### config.mk
export PLATFORM = ihp-sg13g2
export DESIGN_NAME = vram_rect_fill
export DESIGN_NICKNAME = d
export VERILOG_FILES = /design/src/rtl/vram_rect_fill.sv
export SDC_FILE = /design/constraint.sdc
export NUM_CORES = 1
export LEC_CHECK = 0
export ABC_CLOCK_PERIOD_IN_PS = 5400
export BUFFER_PORTS_ARGS = -buffer_cell sg13g2_buf_2
export CAP_MARGIN = 5
export CORE_MARGIN = 18
export CORE_UTILIZATION = 55
export CTS_CLUSTER_SIZE = 7
export DETAILED_ROUTE_END_ITERATION = 6
export PLACE_DENSITY = 0.81
export SLEW_MARGIN = 20
export SYNTH_ARGS = -nofsm -noshare
export SYNTH_HDL_FRONTEND = slang
export SYNTH_SLANG_ARGS = --single-unit
### constraint.sdc
create_clock -name clk -period 5.4 [get_ports clk]
set_clock_uncertainty 0.05 [all_clocks]
set_input_delay 0.81 -clock clk [delete_from_list [all_inputs] [get_ports clk]]
set_output_delay 0.81 -clock clk [all_outputs]
set_load 0.02 [all_outputs]
### src/rtl/vram_rect_fill.sv
`default_nettype none
// ============================================================================
//  Module      : vram_rect_fill
//  Description : VRAM write-side rectangle fill engine. Accepts one
//                rectangle-fill command at a time, clips it to the
//                H_RES x V_RES frame and writes the fill colour to every
//                covered pixel in row-major order (addr = col + H_RES*row).
//
//  Ports       : clk          system clock, all logic on the rising edge
//                rst_n        synchronous active-low reset
//                cmd_valid    command present
//                cmd_ready    engine idle and able to accept a command
//                cmd_x/cmd_y  top-left corner (column / row)
//                cmd_w/cmd_h  width / height in pixels
//                cmd_color    fill colour (RGB444)
//                cmd_outline  (RECT_OUTLINE_EN only) draw perimeter only
//                vram_we      write request
//                vram_addr    write address
//                vram_wdata   write data
//                vram_wready  VRAM accepts the write this cycle
//                busy         a command is in progress
//                done         one-cycle pulse when a command completes
//
//  Build option: define RECT_OUTLINE_EN to add the cmd_outline input and
//                the perimeter-only drawing mode.
//
//  Revision    : 1.0 - initial release
// ============================================================================
module vram_rect_fill #(
    parameter int H_RES  = 640,
    parameter int V_RES  = 480,
    parameter int ADDR_W = 19,
    parameter int DATA_W = 12
) (
    input  logic              clk,
    input  logic              rst_n,
    input  logic              cmd_valid,
    output logic              cmd_ready,
    input  logic [9:0]        cmd_x,
    input  logic [8:0]        cmd_y,
    input  logic [9:0]        cmd_w,
    input  logic [8:0]        cmd_h,
    input  logic [DATA_W-1:0] cmd_color,
`ifdef RECT_OUTLINE_EN
    input  logic              cmd_outline,
`endif
    output logic              vram_we,
    output logic [ADDR_W-1:0] vram_addr,
    output logic [DATA_W-1:0] vram_wdata,
    input  logic              vram_wready,
    output logic              busy,
    output logic              done
);

    // Frame limits widened to the 11-bit clip arithmetic width.
    localparam logic [10:0]       c_H_RES_W  = 11'(H_RES);
    localparam logic [10:0]       c_V_RES_W  = 11'(V_RES);
    localparam logic [ADDR_W-1:0] c_ROW_STEP = ADDR_W'(H_RES);

    typedef enum logic [1:0] {
        ST_IDLE  = 2'd0,
        ST_SETUP = 2'd1,
        ST_WRITE = 2'd2,
        ST_DONE  = 2'd3
    } state_t;

    state_t r_state;
    state_t w_state_nxt;

    // ------------------------------------------------------------------
    // Command decode and clipping (evaluated on the accept cycle only)
    // ------------------------------------------------------------------
    logic        w_accept;
    logic [10:0] w_x_sum;
    logic [10:0] w_y_sum;
    logic [10:0] w_x_end;
    logic [10:0] w_y_end;
    logic        w_empty;

    assign cmd_ready = (r_state == ST_IDLE) && rst_n;
    assign w_accept  = cmd_valid && cmd_ready;

    assign w_x_sum = {1'b0, cmd_x} + {1'b0, cmd_w};
    assign w_y_sum = {2'b00, cmd_y} + {2'b00, cmd_h};
    assign w_x_end = (w_x_sum > c_H_RES_W) ? c_H_RES_W : w_x_sum;
    assign w_y_end = (w_y_sum > c_V_RES_W) ? c_V_RES_W : w_y_sum;

    assign w_empty = (cmd_w == 10'd0) || (cmd_h == 9'd0) ||
                     ({1'b0, cmd_x} >= c_H_RES_W) ||
                     ({2'b00, cmd_y} >= c_V_RES_W);

    // ------------------------------------------------------------------
    // Latched command and walk registers
    // ------------------------------------------------------------------
    logic [9:0]        r_x0;
    logic [8:0]        r_y0;
    logic [9:0]        r_x_last;   // last column to write (inclusive)
    logic [8:0]        r_y_last;   // last row to write (inclusive)
    logic [DATA_W-1:0] r_color;
    logic [9:0]        r_col;
    logic [8:0]        r_row;
    logic [ADDR_W-1:0] r_row_base; // r_row * H_RES, tracked incrementally
    logic              w_outline;

`ifdef RECT_OUTLINE_EN
    logic r_outline;
    assign w_outline = r_outline;
`else
    assign w_outline = 1'b0;
`endif

    logic w_wr_fire;
    logic w_col_last;
    logic w_row_last;
    logic w_row_interior;

    assign w_wr_fire      = (r_state == ST_WRITE) && vram_wready;
    assign w_col_last     = (r_col == r_x_last);
    assign w_row_last     = (r_row == r_y_last);
    assign w_row_interior = (r_row != r_y0) && !w_row_last;

    always_ff @(posedge clk) begin
        if (!rst_n) begin
            r_x0       <= '0;
            r_y0       <= '0;
            r_x_last   <= '0;
            r_y_last   <= '0;
            r_color    <= '0;
            r_col      <= '0;
            r_row      <= '0;
            r_row_base <= '0;
        end else begin
            if (w_accept) begin
                r_x0     <= cmd_x;
                r_y0     <= cmd_y;
                // Only meaningful for non-empty commands, where the clipped
                // end is always at least one past the start.
                r_x_last <= 10'(w_x_end - 11'd1);
                r_y_last <= 9'(w_y_end - 11'd1);
                r_color  <= cmd_color;
            end

            if (r_state == ST_SETUP) begin
                // One constant multiply per command; rows after the first
                // advance the base by a plain add.
                r_row_base <= ADDR_W'(r_y0) * c_ROW_STEP;
                r_col      <= r_x0;
                r_row      <= r_y0;
            end

            if (w_wr_fire) begin
                if (w_col_last) begin
                    if (!w_row_last) begin
                        r_col      <= r_x0;
                        r_row      <= r_row + 9'd1;
                        r_row_base <= r_row_base + c_ROW_STEP;
                    end
                end else if (w_outline && w_row_interior && (r_col == r_x0)) begin
                    // Interior outline row: skip straight to the right edge.
                    r_col <= r_x_last;
                end else begin
                    r_col <= r_col + 10'd1;
                end
            end
        end
    end

`ifdef RECT_OUTLINE_EN
    always_ff @(posedge clk) begin
        if (!rst_n) begin
            r_outline <= 1'b0;
        end else if (w_accept) begin
            r_outline <= cmd_outline;
        end
    end
`endif

    // ------------------------------------------------------------------
    // FSM
    // ------------------------------------------------------------------
    always_ff @(posedge clk) begin
        if (!rst_n) begin
            r_state <= ST_IDLE;
        end else begin
            r_state <= w_state_nxt;
        end
    end

    always_comb begin
        w_state_nxt = r_state;
        vram_we     = 1'b0;
        busy        = 1'b1;
        done        = 1'b0;
        case (r_state)
            ST_IDLE: begin
                busy = 1'b0;
                if (w_accept) begin
                    w_state_nxt = w_empty ? ST_DONE : ST_SETUP;
                end
            end
            ST_SETUP: begin
                w_state_nxt = ST_WRITE;
            end
            ST_WRITE: begin
                vram_we = 1'b1;
                if (vram_wready && w_col_last && w_row_last) begin
                    w_state_nxt = ST_DONE;
                end
            end
            ST_DONE: begin
                done        = 1'b1;
                w_state_nxt = ST_IDLE;
            end
            default: begin
                w_state_nxt = ST_IDLE;
            end
        endcase
    end

    // Address and data come straight from registers, so they stay stable
    // for as long as the VRAM holds off the write.
    assign vram_addr  = r_row_base + ADDR_W'(r_col);
    assign vram_wdata = r_color;

endmodule
`default_nettype wire

==> results of run 1 <==
## logic make-up after synthesis
kind of cell / count (synthesis)
AND/OR/NAND/NOR: 398
AO/OA/AOI/OAI: 237
buffers and inverters: 154
XOR/XNOR: 96
flip-flops: 90
multiplexers: 7
other: 1
## power by group through the flow
stage,registers (µW),clock network (µW),logic (µW)
2_1_floorplan,981,0,211
3_3_place_gp,988,0,256
3_5_place_dp,990,0,261
4_1_cts,982,663,264
5_1_grt,985,685,298
6_report,982,651,265
## layout make-up
cell class              instances  area [µm²]
flip-flops and latches         90        4410
fillers                      1270        8480
inverters                      58         318
tie cells                      90         653
repair buffers                149        1240
clock buffers                  17         749
multi-input cells             738        7490
clock inverters                 6        32.7
## per-layer routing
metal,global-route usage (%),vias up
Metal2,22.5,3035
Metal4,0.0368,0
Metal3,14.3,129
Metal1,-,3662
Metal5,0,-
## cell usage after synthesis (all sizes together)
| cell | n |
|---|---|
| a21o | 12 |
| a21oi | 59 |
| a221oi | 34 |
| a22oi | 38 |
| and2 | 37 |
| and3 | 8 |
| and4 | 4 |
| buf | 96 |
| dfrbpq | 90 |
| inv | 58 |
| mux2 | 7 |
| nand2 | 78 |
| nand2b | 20 |
| nand3 | 50 |
| nand3b | 8 |
| nand4 | 9 |
| nor2 | 89 |
| nor2b | 12 |
| nor3 | 39 |
| nor4 | 16 |
| o21ai | 94 |
| or2 | 18 |
| or3 | 7 |
| or4 | 3 |
| tiehi | 1 |
| xnor2 | 60 |
| xor2 | 36 |
## registers in the layout, summed over array words and instances (netlist names)
signal      flops
r_row           9
r_y0            9
r_x_last       10
r_y_last        9
r_col          10
r_state         2
r_row_base     19
r_x0           10
vram_wdata     12
## critical path, stage by stage, from the launching register on
cell and delay, ns:
dfrbpq_1 0.21, buf_1 0.13, or2_1 0.12, a221oi_1 0.16
nor4_2 0.11, o21ai_1 0.16, a21oi_1 0.10, a221oi_1 0.26
nand2b_1 0.13, a221oi_1 0.16, buf_1 0.20, nor3_1 0.09
xor2_1 0.10, buf_2 0.11
## final timing paths
check / startpoint / end / slack, ns / depth (start not counted)
setup / recovery: r_col[2]$_SDFF_PN0_ / vram_addr[14] / 2.19 / 13
hold / removal: vram_wdata[9]$_SDFFE_PN0P_ / vram_wdata[9]$_SDFFE_PN0P_ / 0.24 / 2
setup reg to reg: r_col[6]$_SDFF_PN0_ / r_row_base[17]$_SDFF_PN0_ / 3.33 / 10
hold reg to reg: vram_wdata[9]$_SDFFE_PN0P_ / vram_wdata[9]$_SDFFE_PN0P_ / 0.24 / 2
## stage by stage
step	std cells	utilization, %	area, µm²	hold WS, ns
detailed placement	1125	60.4	14100	0.231
CTS	1148	63.7	14900	0.239
floorplan	1072	-	13900	0.217
global placement	1125	60.4	14100	0.226
finish	1148	63.7	14900	0.235
global route	1148	63.7	14900	0.254
==> impl_results.md, run 1 <==
* Status: finished, violations left
* Failing checks: max-fanout violations
* Peak VDD IR at 4010 µV
* Num CTS Buffers at 17
* Worst Path Arrival at about 2.4 ns
* Commonest non-fill, non-tap cell in the layout: o21ai_1
* CTS tree: built
* DP Wirelength at 18900 µm
* Cell count after synthesis at 983
* Max-fanout violation count at 1
* Simple logic cell fraction of the synthesized area at 26.5%
* NumNets Final at about 1200
* Sequential fraction of design power at just over 50%
* Initial Util at 56.6%
* Core Region at 0.0234 mm²
* Tap Count at 0
* Post-Syn Area at 0.0132 mm²
* RSZ-0062 raised after global routing: no
* XOR/XNOR Fraction of Synth Area at approximately a tenth
* Max Cap Viol at 0
* Initial antenna violation count at 0
* First-pass GRT wire length at just under 40000 µm
* Input/output buffers at a little under 90
* DRC viols at 0
* Sequential fraction of the synthesis area at 33.3%
* Gate power share at 14.0%
* Clock Power Share at 34.3%
* RD Place Congestion at between 0.4 and 0.5
* Complex-gate fraction of the synthesized area at 18.5%
* Share of cells above drive strength 1 at about a tenth
* Yosys warns at 1
* Fin. Hold Viols at 0
* Net load switching power at 388 µW
* Worst EP required at roughly 4.5 ns
* Nature of the critical path endpoint: primary output
* Worst-path fanout max at 8
* Clock transition at path regs at roughly 0.030 ns
* Clock Latency Late Sink at approximately 0.30 ns
* Postcts setup bufs at 0
* Most area-hungry cell type in the Yosys netlist: dfrbpq_1
* Pwr/cell area at approximately 130 mW/mm²
* Post-Syn Area per Cell at 13.5 µm²
* Total GRT Usage at under 10%
* Least-Margin Pin Slew at between 0.3 and 0.4 ns
* Ports at between 80 and 90
* DR WL/cell at between 20 and 25 µm
* Setup ws final at ~2.2 ns
* Drt pass-1 iters at 5
* Metal4 wire length at between 600 and 700 µm
* Die area at 0.0365 mm²
* Int Power at 1510 µW
* Cts-stage hold buffer count at 0
* Setup CP Type: reg2out
* Top Metal Used: Metal4
* Critical Path Start Type: register
* Chip width at between 150 and 200 µm
* Fin crit share at 59.4%
* Vias in the first global route at slightly below 7000
* Layout area overhead at 12.5%
* Post-synth top area share at 33.3%
* Wire length on Metal2 at 12700 µm
* Global route overflow at 0
* Hold Crit Class: reg2reg
* Peak Freq at about 310 MHz
* First DRT Iteration DRCs at around 380
* Mux cell area share after synthesis at less than 1%
* Leak Pwr at about 0.6 µW
* Most frequent cells in the layout: o21ai_1, dfrbpq_1, tiehi
* Final WL at roughly 24000 µm
* Site Rows at 40
* Clock buffer depth at 2
* Setup violators final at 0
* Period minus WS final at 3.21 ns
* # diodes at 0
* Final Max Slew Viols at 0
* Worst slack, placed at roughly 2.4 ns
* Rel. slew slack at around 85%
* Setup TNS at 0 ns
* Post-route ant nets at 0
* Die height at approximately 190 µm
* Vias per std cell at around 5.9
* CTS Sinks at 90
* Synthesized flop and latch total at 90
* Clock root buffer: buf_8
* Via Count at between 6000 and 7000
* Largest family of logic cells by synthesized area: simple AND/OR/NAND/NOR gates
* Post-CTS Resized at 0
* Metal3 WL at 10700 µm
* Net Sw Frac at between 20% and 30%
* Largest net degree at the start of global routing at 17
* Count of cell types in the netlist at 38
* Final Power at 1900 µW
* H-tree depth at 4
* Synth top area cells: dfrbpq_1, xnor2_1, o21ai_1
(Power assumes the default switching activity.)
==> run 2: changes to the inputs <==
--- a/config.mk
+++ b/config.mk
@@ -5,7 +5,7 @@
 export SDC_FILE = /design/constraint.sdc
 export NUM_CORES = 1
 export LEC_CHECK = 0
-export ABC_CLOCK_PERIOD_IN_PS = 5400
+export ABC_CLOCK_PERIOD_IN_PS = 3200
 export BUFFER_PORTS_ARGS = -buffer_cell sg13g2_buf_2
 export CAP_MARGIN = 5
 export CORE_MARGIN = 18
==> constraint.sdc (replaced) <==
create_clock -name clk -period 3.2 [get_ports clk]
set_clock_uncertainty 0.05 [all_clocks]
set_input_delay 0.48 -clock clk [delete_from_list [all_inputs] [get_ports clk]]
set_output_delay 0.48 -clock clk [all_outputs]
set_load 0.02 [all_outputs]
==> run 2 against run 1 <==
- the flow still finishes with violations (max-fanout violations)
- wire length grew 0.38%
- total power grew 68%
- global-route usage grew 0.075 points
- utilization is essentially flat
- via count grew 0.23%
- non-clock buffer count grew 1
- register-to-register slack lost 2.3 ns
- clock power grew 67%
- design area is essentially flat
- die area is the same
- critical path type unchanged
- critical endpoint unchanged
- largest power group unchanged
==> impl_results.md, run 2 (same netlist as run 1, synthesis figures left out) <==
* Status: finished, violations left
* Failing checks: max-fanout violations
* Worst Setup SP: r_col[0]$_SDFF_PN0_
* Post-CTS Resized at 0
* Clock transition at path regs at roughly 0.03 ns
* Peak Freq at between 300 and 400 MHz
* Leak Pwr at 0.594 µW
* Drt pass-1 iters at 5
* H-tree depth at 4
* Vias in the first global route at about 6800
* DR WL/cell at approximately 21 µm
* Peak VDD IR at 3720 µV
* Chip width at about 190 µm
* CTS Sinks at 90
* Site Rows at 40
* DP Wirelength at around 19000 µm
* Worst reg2reg path depth at 10
* Ports at 89
* # diodes at 0
* Max-fanout violation count at 1
* Setup violators final at 0
* Total GRT Usage at 9.05%
* Setup CP Type: reg2out
* Clock Latency Late Sink at approximately 0.30 ns
* First-pass GRT wire length at between 30000 and 40000 µm
* Dpl cells at between 1000 and 1500
* Worst EP required at roughly 2.7 ns
* Worst slack, placed at 0.624 ns
* Post-route ant nets at 0
* Layout Cells excl Fill at 1149
* Via Count at 6842
* Layout area overhead at 12.5%
* Largest reg by FF count: r_row_base
* DRC viols at 0
* Clock root buffer: buf_8
* Tap Count at 0
* Clock buffer depth at 2
* Fill count at about 1300
* Final WL at approximately 24000 µm
* Rel. slew slack at 83.7%
* Final Max Slew Viols at 0
* Most frequent cells in the layout: o21ai_1, dfrbpq_1, tiehi
* Hold EP: vram_wdata[3]$_SDFFE_PN0P_
* Input/output buffers at 88
* Cts-stage hold buffer count at 0
* Commonest non-fill, non-tap cell in the layout: o21ai_1
* RSZ-0062 raised after global routing: no
* Die height at between 150 and 200 µm
* Num CTS Buffers at 17
* Pwr/cell area at ~210 mW/mm²
* Hold path depth at 2
* Initial Util at a little under three fifths
* Critical Path Start Type: register
* Largest net degree at the start of global routing at 17
* Share of cells above drive strength 1 at under 10%
* Final Util at ~64%
* Global route overflow at 0
* Initial antenna violation count at 0
* Core Region at between 0.02 and 0.025 mm²
* RD Place Congestion at ~0.50
* Postcts setup bufs at 0
* Worst Path Arrival at approximately 2.4 ns
* R2R setup slack at around 1.0 ns
* Worst-path fanout max at 8
* Hold Crit Class: reg2reg
* CTS tree: built
* Nature of the critical path endpoint: primary output
* Least-Margin Pin Slew at 0.410 ns
* Reg2reg end: r_row_base[14]$_SDFF_PN0_
* Fin crit share at approximately 90%
* Min-delay src: vram_wdata[3]$_SDFFE_PN0P_
* Setup ws final at between 0.3 and 0.4 ns
* First DRT Iteration DRCs at about 440
* Die area at 0.0365 mm²
* Max Cap Viol at 0
* Number of flip-flops under the largest register name at 19
* Vias per std cell at slightly below 6
* Setup TNS at 0 ns
* Reg2reg start: r_col[2]$_SDFF_PN0_
* Fin. Hold Viols at 0
* NumNets Final at 1199
* Period minus WS final at ~2.9 ns
[run 2: cell count changes in the layout (fill, tap and decap cells not counted), sizes merged]
cell,delta
buf,+1
[run 2: area by class of cell]
class	instances	area, µm²	area share (%)
clock buffers	17	749	5.03
clock inverters	6	32.7	0.219
inverters	58	318	2.13
multi-input cells	738	7490	50.3
flip-flops and latches	90	4410	29.6
tie cells	90	653	4.38
repair buffers	150	1250	8.38
[run 2: per-stage QoR]
stage | power (µW) | hold slack, ns | cell area [µm²]
after floorplan | 2010 | 0.217 | 13900
after global placement | 2100 | 0.225 | 14100
after detailed placement | 2110 | 0.229 | 14100
after CTS | 3210 | 0.237 | 14900
after global routing | 3320 | 0.251 | 14900
final | 3200 | 0.235 | 14900
[run 2: power by group]
group	internal, µW	switching [µW]
registers	1620	40.8
logic	179	268
clock network	753	339
total	2550	648
[run 2: worst max path at each step]
stage	slack, ns	end
finish	0.31	vram_addr[14]
global route	0.02	vram_addr[13]
CTS	0.29	vram_addr[14]
detailed placement	0.62	r_x_last[7]$_SDFFE_PN0P_
global placement	0.69	r_x_last[7]$_SDFFE_PN0P_
floorplan	0.96	vram_addr[18]
[run 2: worst max-delay path, stage by stage (launching register included)]
cell and delay, ns:
dfrbpq_1 0.25, and2_1 0.15, a221oi_1 0.20, nor4_2 0.11, o21ai_1 0.16, a21oi_1 0.10
a221oi_1 0.24, nand2b_1 0.15, a221oi_1 0.20, buf_1 0.20, nor3_1 0.09, xor2_1 0.10
buf_2 0.11
[run 2: layer usage]
metal	track usage [%]	wire, µm
Metal2	22.9	12800
Metal5	0	0
Metal4	0	707
Metal3	14.3	10600
==> run 3: changes to the inputs <==
--- a/config.mk
+++ b/config.mk
@@ -5,6 +5,7 @@
 export SDC_FILE = /design/constraint.sdc
 export NUM_CORES = 1
 export LEC_CHECK = 0
+export ABC_AREA = 1
 export ABC_CLOCK_PERIOD_IN_PS = 3200
 export BUFFER_PORTS_ARGS = -buffer_cell sg13g2_buf_2
 export CAP_MARGIN = 5
@@ -12,7 +13,7 @@
 export CORE_UTILIZATION = 55
 export CTS_CLUSTER_SIZE = 7
 export DETAILED_ROUTE_END_ITERATION = 6
-export PLACE_DENSITY = 0.81
+export PLACE_DENSITY = 0.77
 export SLEW_MARGIN = 20
 export SYNTH_ARGS = -nofsm -noshare
 export SYNTH_HDL_FRONTEND = slang
==> run 3 against run 2 <==
- the run still ends with max-fanout violations unresolved
- non-clock buffer count down 23
- die area shrank 11%
- sequential share of layout area increased by 2.7 points
- critical path depth increased by 6
- flip-flop and latch count did not move
- synthesized area decreased by 13%
- register-to-register slack better by 0.19 ns
- clock power is essentially flat
- global-route usage decreased by 0.23 points
- wire length down 13%
- worst setup slack better by 0.20 ns
==> impl_results.md, run 3 <==
* Commonest non-fill, non-tap cell in the layout: nand2_1
* Sequential fraction of design power at approximately half
* CTS tree: built
* Post-route ant nets at 0
* Wire length on Metal2 at roughly 11000 µm
* Total GRT Usage at just under 9%
* Input/output buffers at slightly below 90
* Drt pass-1 iters at 5
* Metal3 WL at ~10000 µm
* Worst-path fanout max at 6
* Most area-hungry cell type in the Yosys netlist: dfrbpq_1
* Yosys warns at 1
* Setup TNS at 0 ns
* Least-Margin Pin Slew at approximately 0.31 ns
* First DRT Iteration DRCs at about 310
* Fin crit share at 84.2%
* Final Power at approximately 3400 µW
* Period minus WS final at 2.69 ns
* Largest reg by FF count: r_row_base
* RSZ-0062 raised after global routing: no
* Post-CTS Resized at 0
* DR WL/cell at slightly below 20 µm
* Vias in the first global route at just under 6000
* Final Max Slew Viols at 0
* Global route overflow at 0
* # diodes at 0
* WP buf/inv at 1
* Synth cell count leaders: nand2_1, inv_1, dfrbpq_1, nand3_1
* Most frequent cell after synthesis: nand2_1
* Die area at around 0.033 mm²
* Postcts setup bufs at 0
* RD Place Congestion at 0.560
* Clock root buffer: buf_8
* Worst EP required at between 2 and 3 ns
* Layout area overhead at 18.4%
* Ports at 89
* Leak Pwr at slightly above 0.5 µW
* Nature of the critical path endpoint: primary output
* Metal4 wire length at 600 µm
* Synth top area cells: dfrbpq_1, nand2_1, xor2_1
* Synthesized flop and latch total at 90
* NumNets Final at 1132
* Net load switching power at roughly 750 µW
* Status: finished, violations left
* Core Region at approximately 0.021 mm²
* CTS Sinks at 90
* Top Metal Used: Metal4
* Share of cells above drive strength 1 at ~14%
* Gate power share at roughly 16%
* Die height at approximately 180 µm
* Chip width at roughly 180 µm
* Rel. slew slack at 87.8%
* H-tree depth at 4
* Slowest stage cell on the critical path: dfrbpq_1
* Critical Path Start Type: register
* Dpl cells at between 1000 and 1500
* Clock transition at path regs at ~0.030 ns
* Layout Cells excl Fill at 1082
* Clock Power Share at roughly a third
* Largest net degree at the start of global routing at 17
* Most frequent cells in the layout: nand2_1, inv_1, dfrbpq_1, tiehi, buf_2
* Initial antenna violation count at 0
* Hold Crit Class: reg2reg
* Predominant post-synthesis flop cell: dfrbpq_1
* Post-synth top area share at roughly two fifths
* Crit-path cells: xnor2_1 -> nor2_2 -> a21oi_2 -> nand2_2 -> nand3_1 -> nand3_1 -> nand3_1 -> nand3_1 -> nand3_1 -> nand2b_2 -> nand3_1 -> nand2_2 -> nand3_1 -> nor3_2 -> nand2_1 -> nand2_1 -> nand2_1 -> buf_2
* Net Sw Frac at between 20 and 25%
* Cts-stage hold buffer count at 0
* Pwr/cell area at 250 mW/mm²
* Site Rows at 38
* Post-Syn Area at 0.0115 mm²
* Setup violators final at 0
* Cell count after synthesis at 885
* Vias per std cell at 5.49
* Max Cap Viol at 0
* Sequential fraction of the synthesis area at a little under two fifths
* Final WL at roughly 21000 µm
* Peak VDD IR at approximately 4500 µV
* Fin. Hold Viols at 0
* Initial Util at between 50% and 60%
* Most used cell, CP: nand3_1
* Setup CP Type: reg2out
* Worst Path Arrival at around 2.2 ns
* Via Count at roughly 5900
* Top delay family on crit path: simple AND/OR/NAND/NOR gates
* DRC viols at 0
* Clock Latency Late Sink at roughly 0.3 ns
* Peak Freq at 371 MHz
* Post-Syn Area per Cell at between 10 and 15 µm²
* Num CTS Buffers at 17
* Number of flip-flops under the largest register name at 19
* First-pass GRT wire length at roughly 35000 µm
* Count of cell types in the netlist at 34
* Failing checks: max-fanout violations
* Int Power at 2660 µW
* Clock buffer depth at 2
* Slowest cell delay on critical path at 0.23 ns
* Tap Count at 0
* DP Wirelength at 17500 µm
* Max-fanout violation count at 1
## run 3: cell type report
class / instances / area (µm²)
Clock inverter: 6 / 32.7
Clock buffer: 17 / 749
Timing Repair Buffer: 127 / 1080
Inverter: 117 / 646
Fill cell: 1112 / 7100
Tie cell: 90 / 653
Sequential cell: 90 / 4410
Multi-Input combinational cell: 635 / 6080
## run 3: path summary, 6_finish.rpt
| path | from | to | slack, ns | depth (start not counted) |
|---|---|---|---|---|
| max | r_col[1]$_SDFF_PN0_ | vram_addr[15] | 0.51 | 18 |
| min | vram_wdata[7]$_SDFFE_PN0P_ | vram_wdata[7]$_SDFFE_PN0P_ | 0.24 | 2 |
| max reg2reg | r_col[9]$_SDFF_PN0_ | r_row[8]$_SDFF_PN0_ | 1.20 | 10 |
| min reg2reg | vram_wdata[7]$_SDFFE_PN0P_ | vram_wdata[7]$_SDFFE_PN0P_ | 0.24 | 2 |
## run 3: per-stage QoR
stage | area, µm² | hold slack [ns] | utilization, % | worst slack [ns]
detailed placement | 12900 | 0.239 | 62.0 | 0.805
floorplan | 12200 | 0.219 | - | 1.13
finish | 13700 | 0.245 | 65.8 | 0.507
global placement | 12900 | 0.232 | 62.0 | 0.894
global route | 13700 | 0.226 | 65.8 | 0.235
CTS | 13700 | 0.247 | 65.8 | 0.475
## run 3: cell families after synthesis
family	Yosys count	share of synthesized area [%]
and+or+nand+nor	399	29.5
buffers and inverters	159	8.94
DFF	90	38.3
xor gates and xnor gates	83	10.5
other	1	0.0630
AOI/OAI and AO/OA	153	12.8
## run 3: power groups by stage
stage	Sequential [µW]	Combinational (µW)	Clock [µW]
after floorplan	1750	411	0
after global routing	1770	620	1160
after detailed placement	1770	549	0
after global placement	1770	541	0
final	1760	553	1100
after CTS	1760	552	1120
## run 3: per-layer routing
layer   global-route usage, %  up-vias
Metal5                      0        -
Metal4                 0.0821        0
Metal3                   14.8      112
Metal2                   21.1     2600
Metal1                      -     3226
## run 3: worst register-to-register path, delay by kind of cell, from the launching register on
kind            cells  stage delay [ns]
simple gates        5             0.89
buf+inv             2             0.40
flops               1             0.25
compound gates      2             0.16
xor+xnor            1             0.13
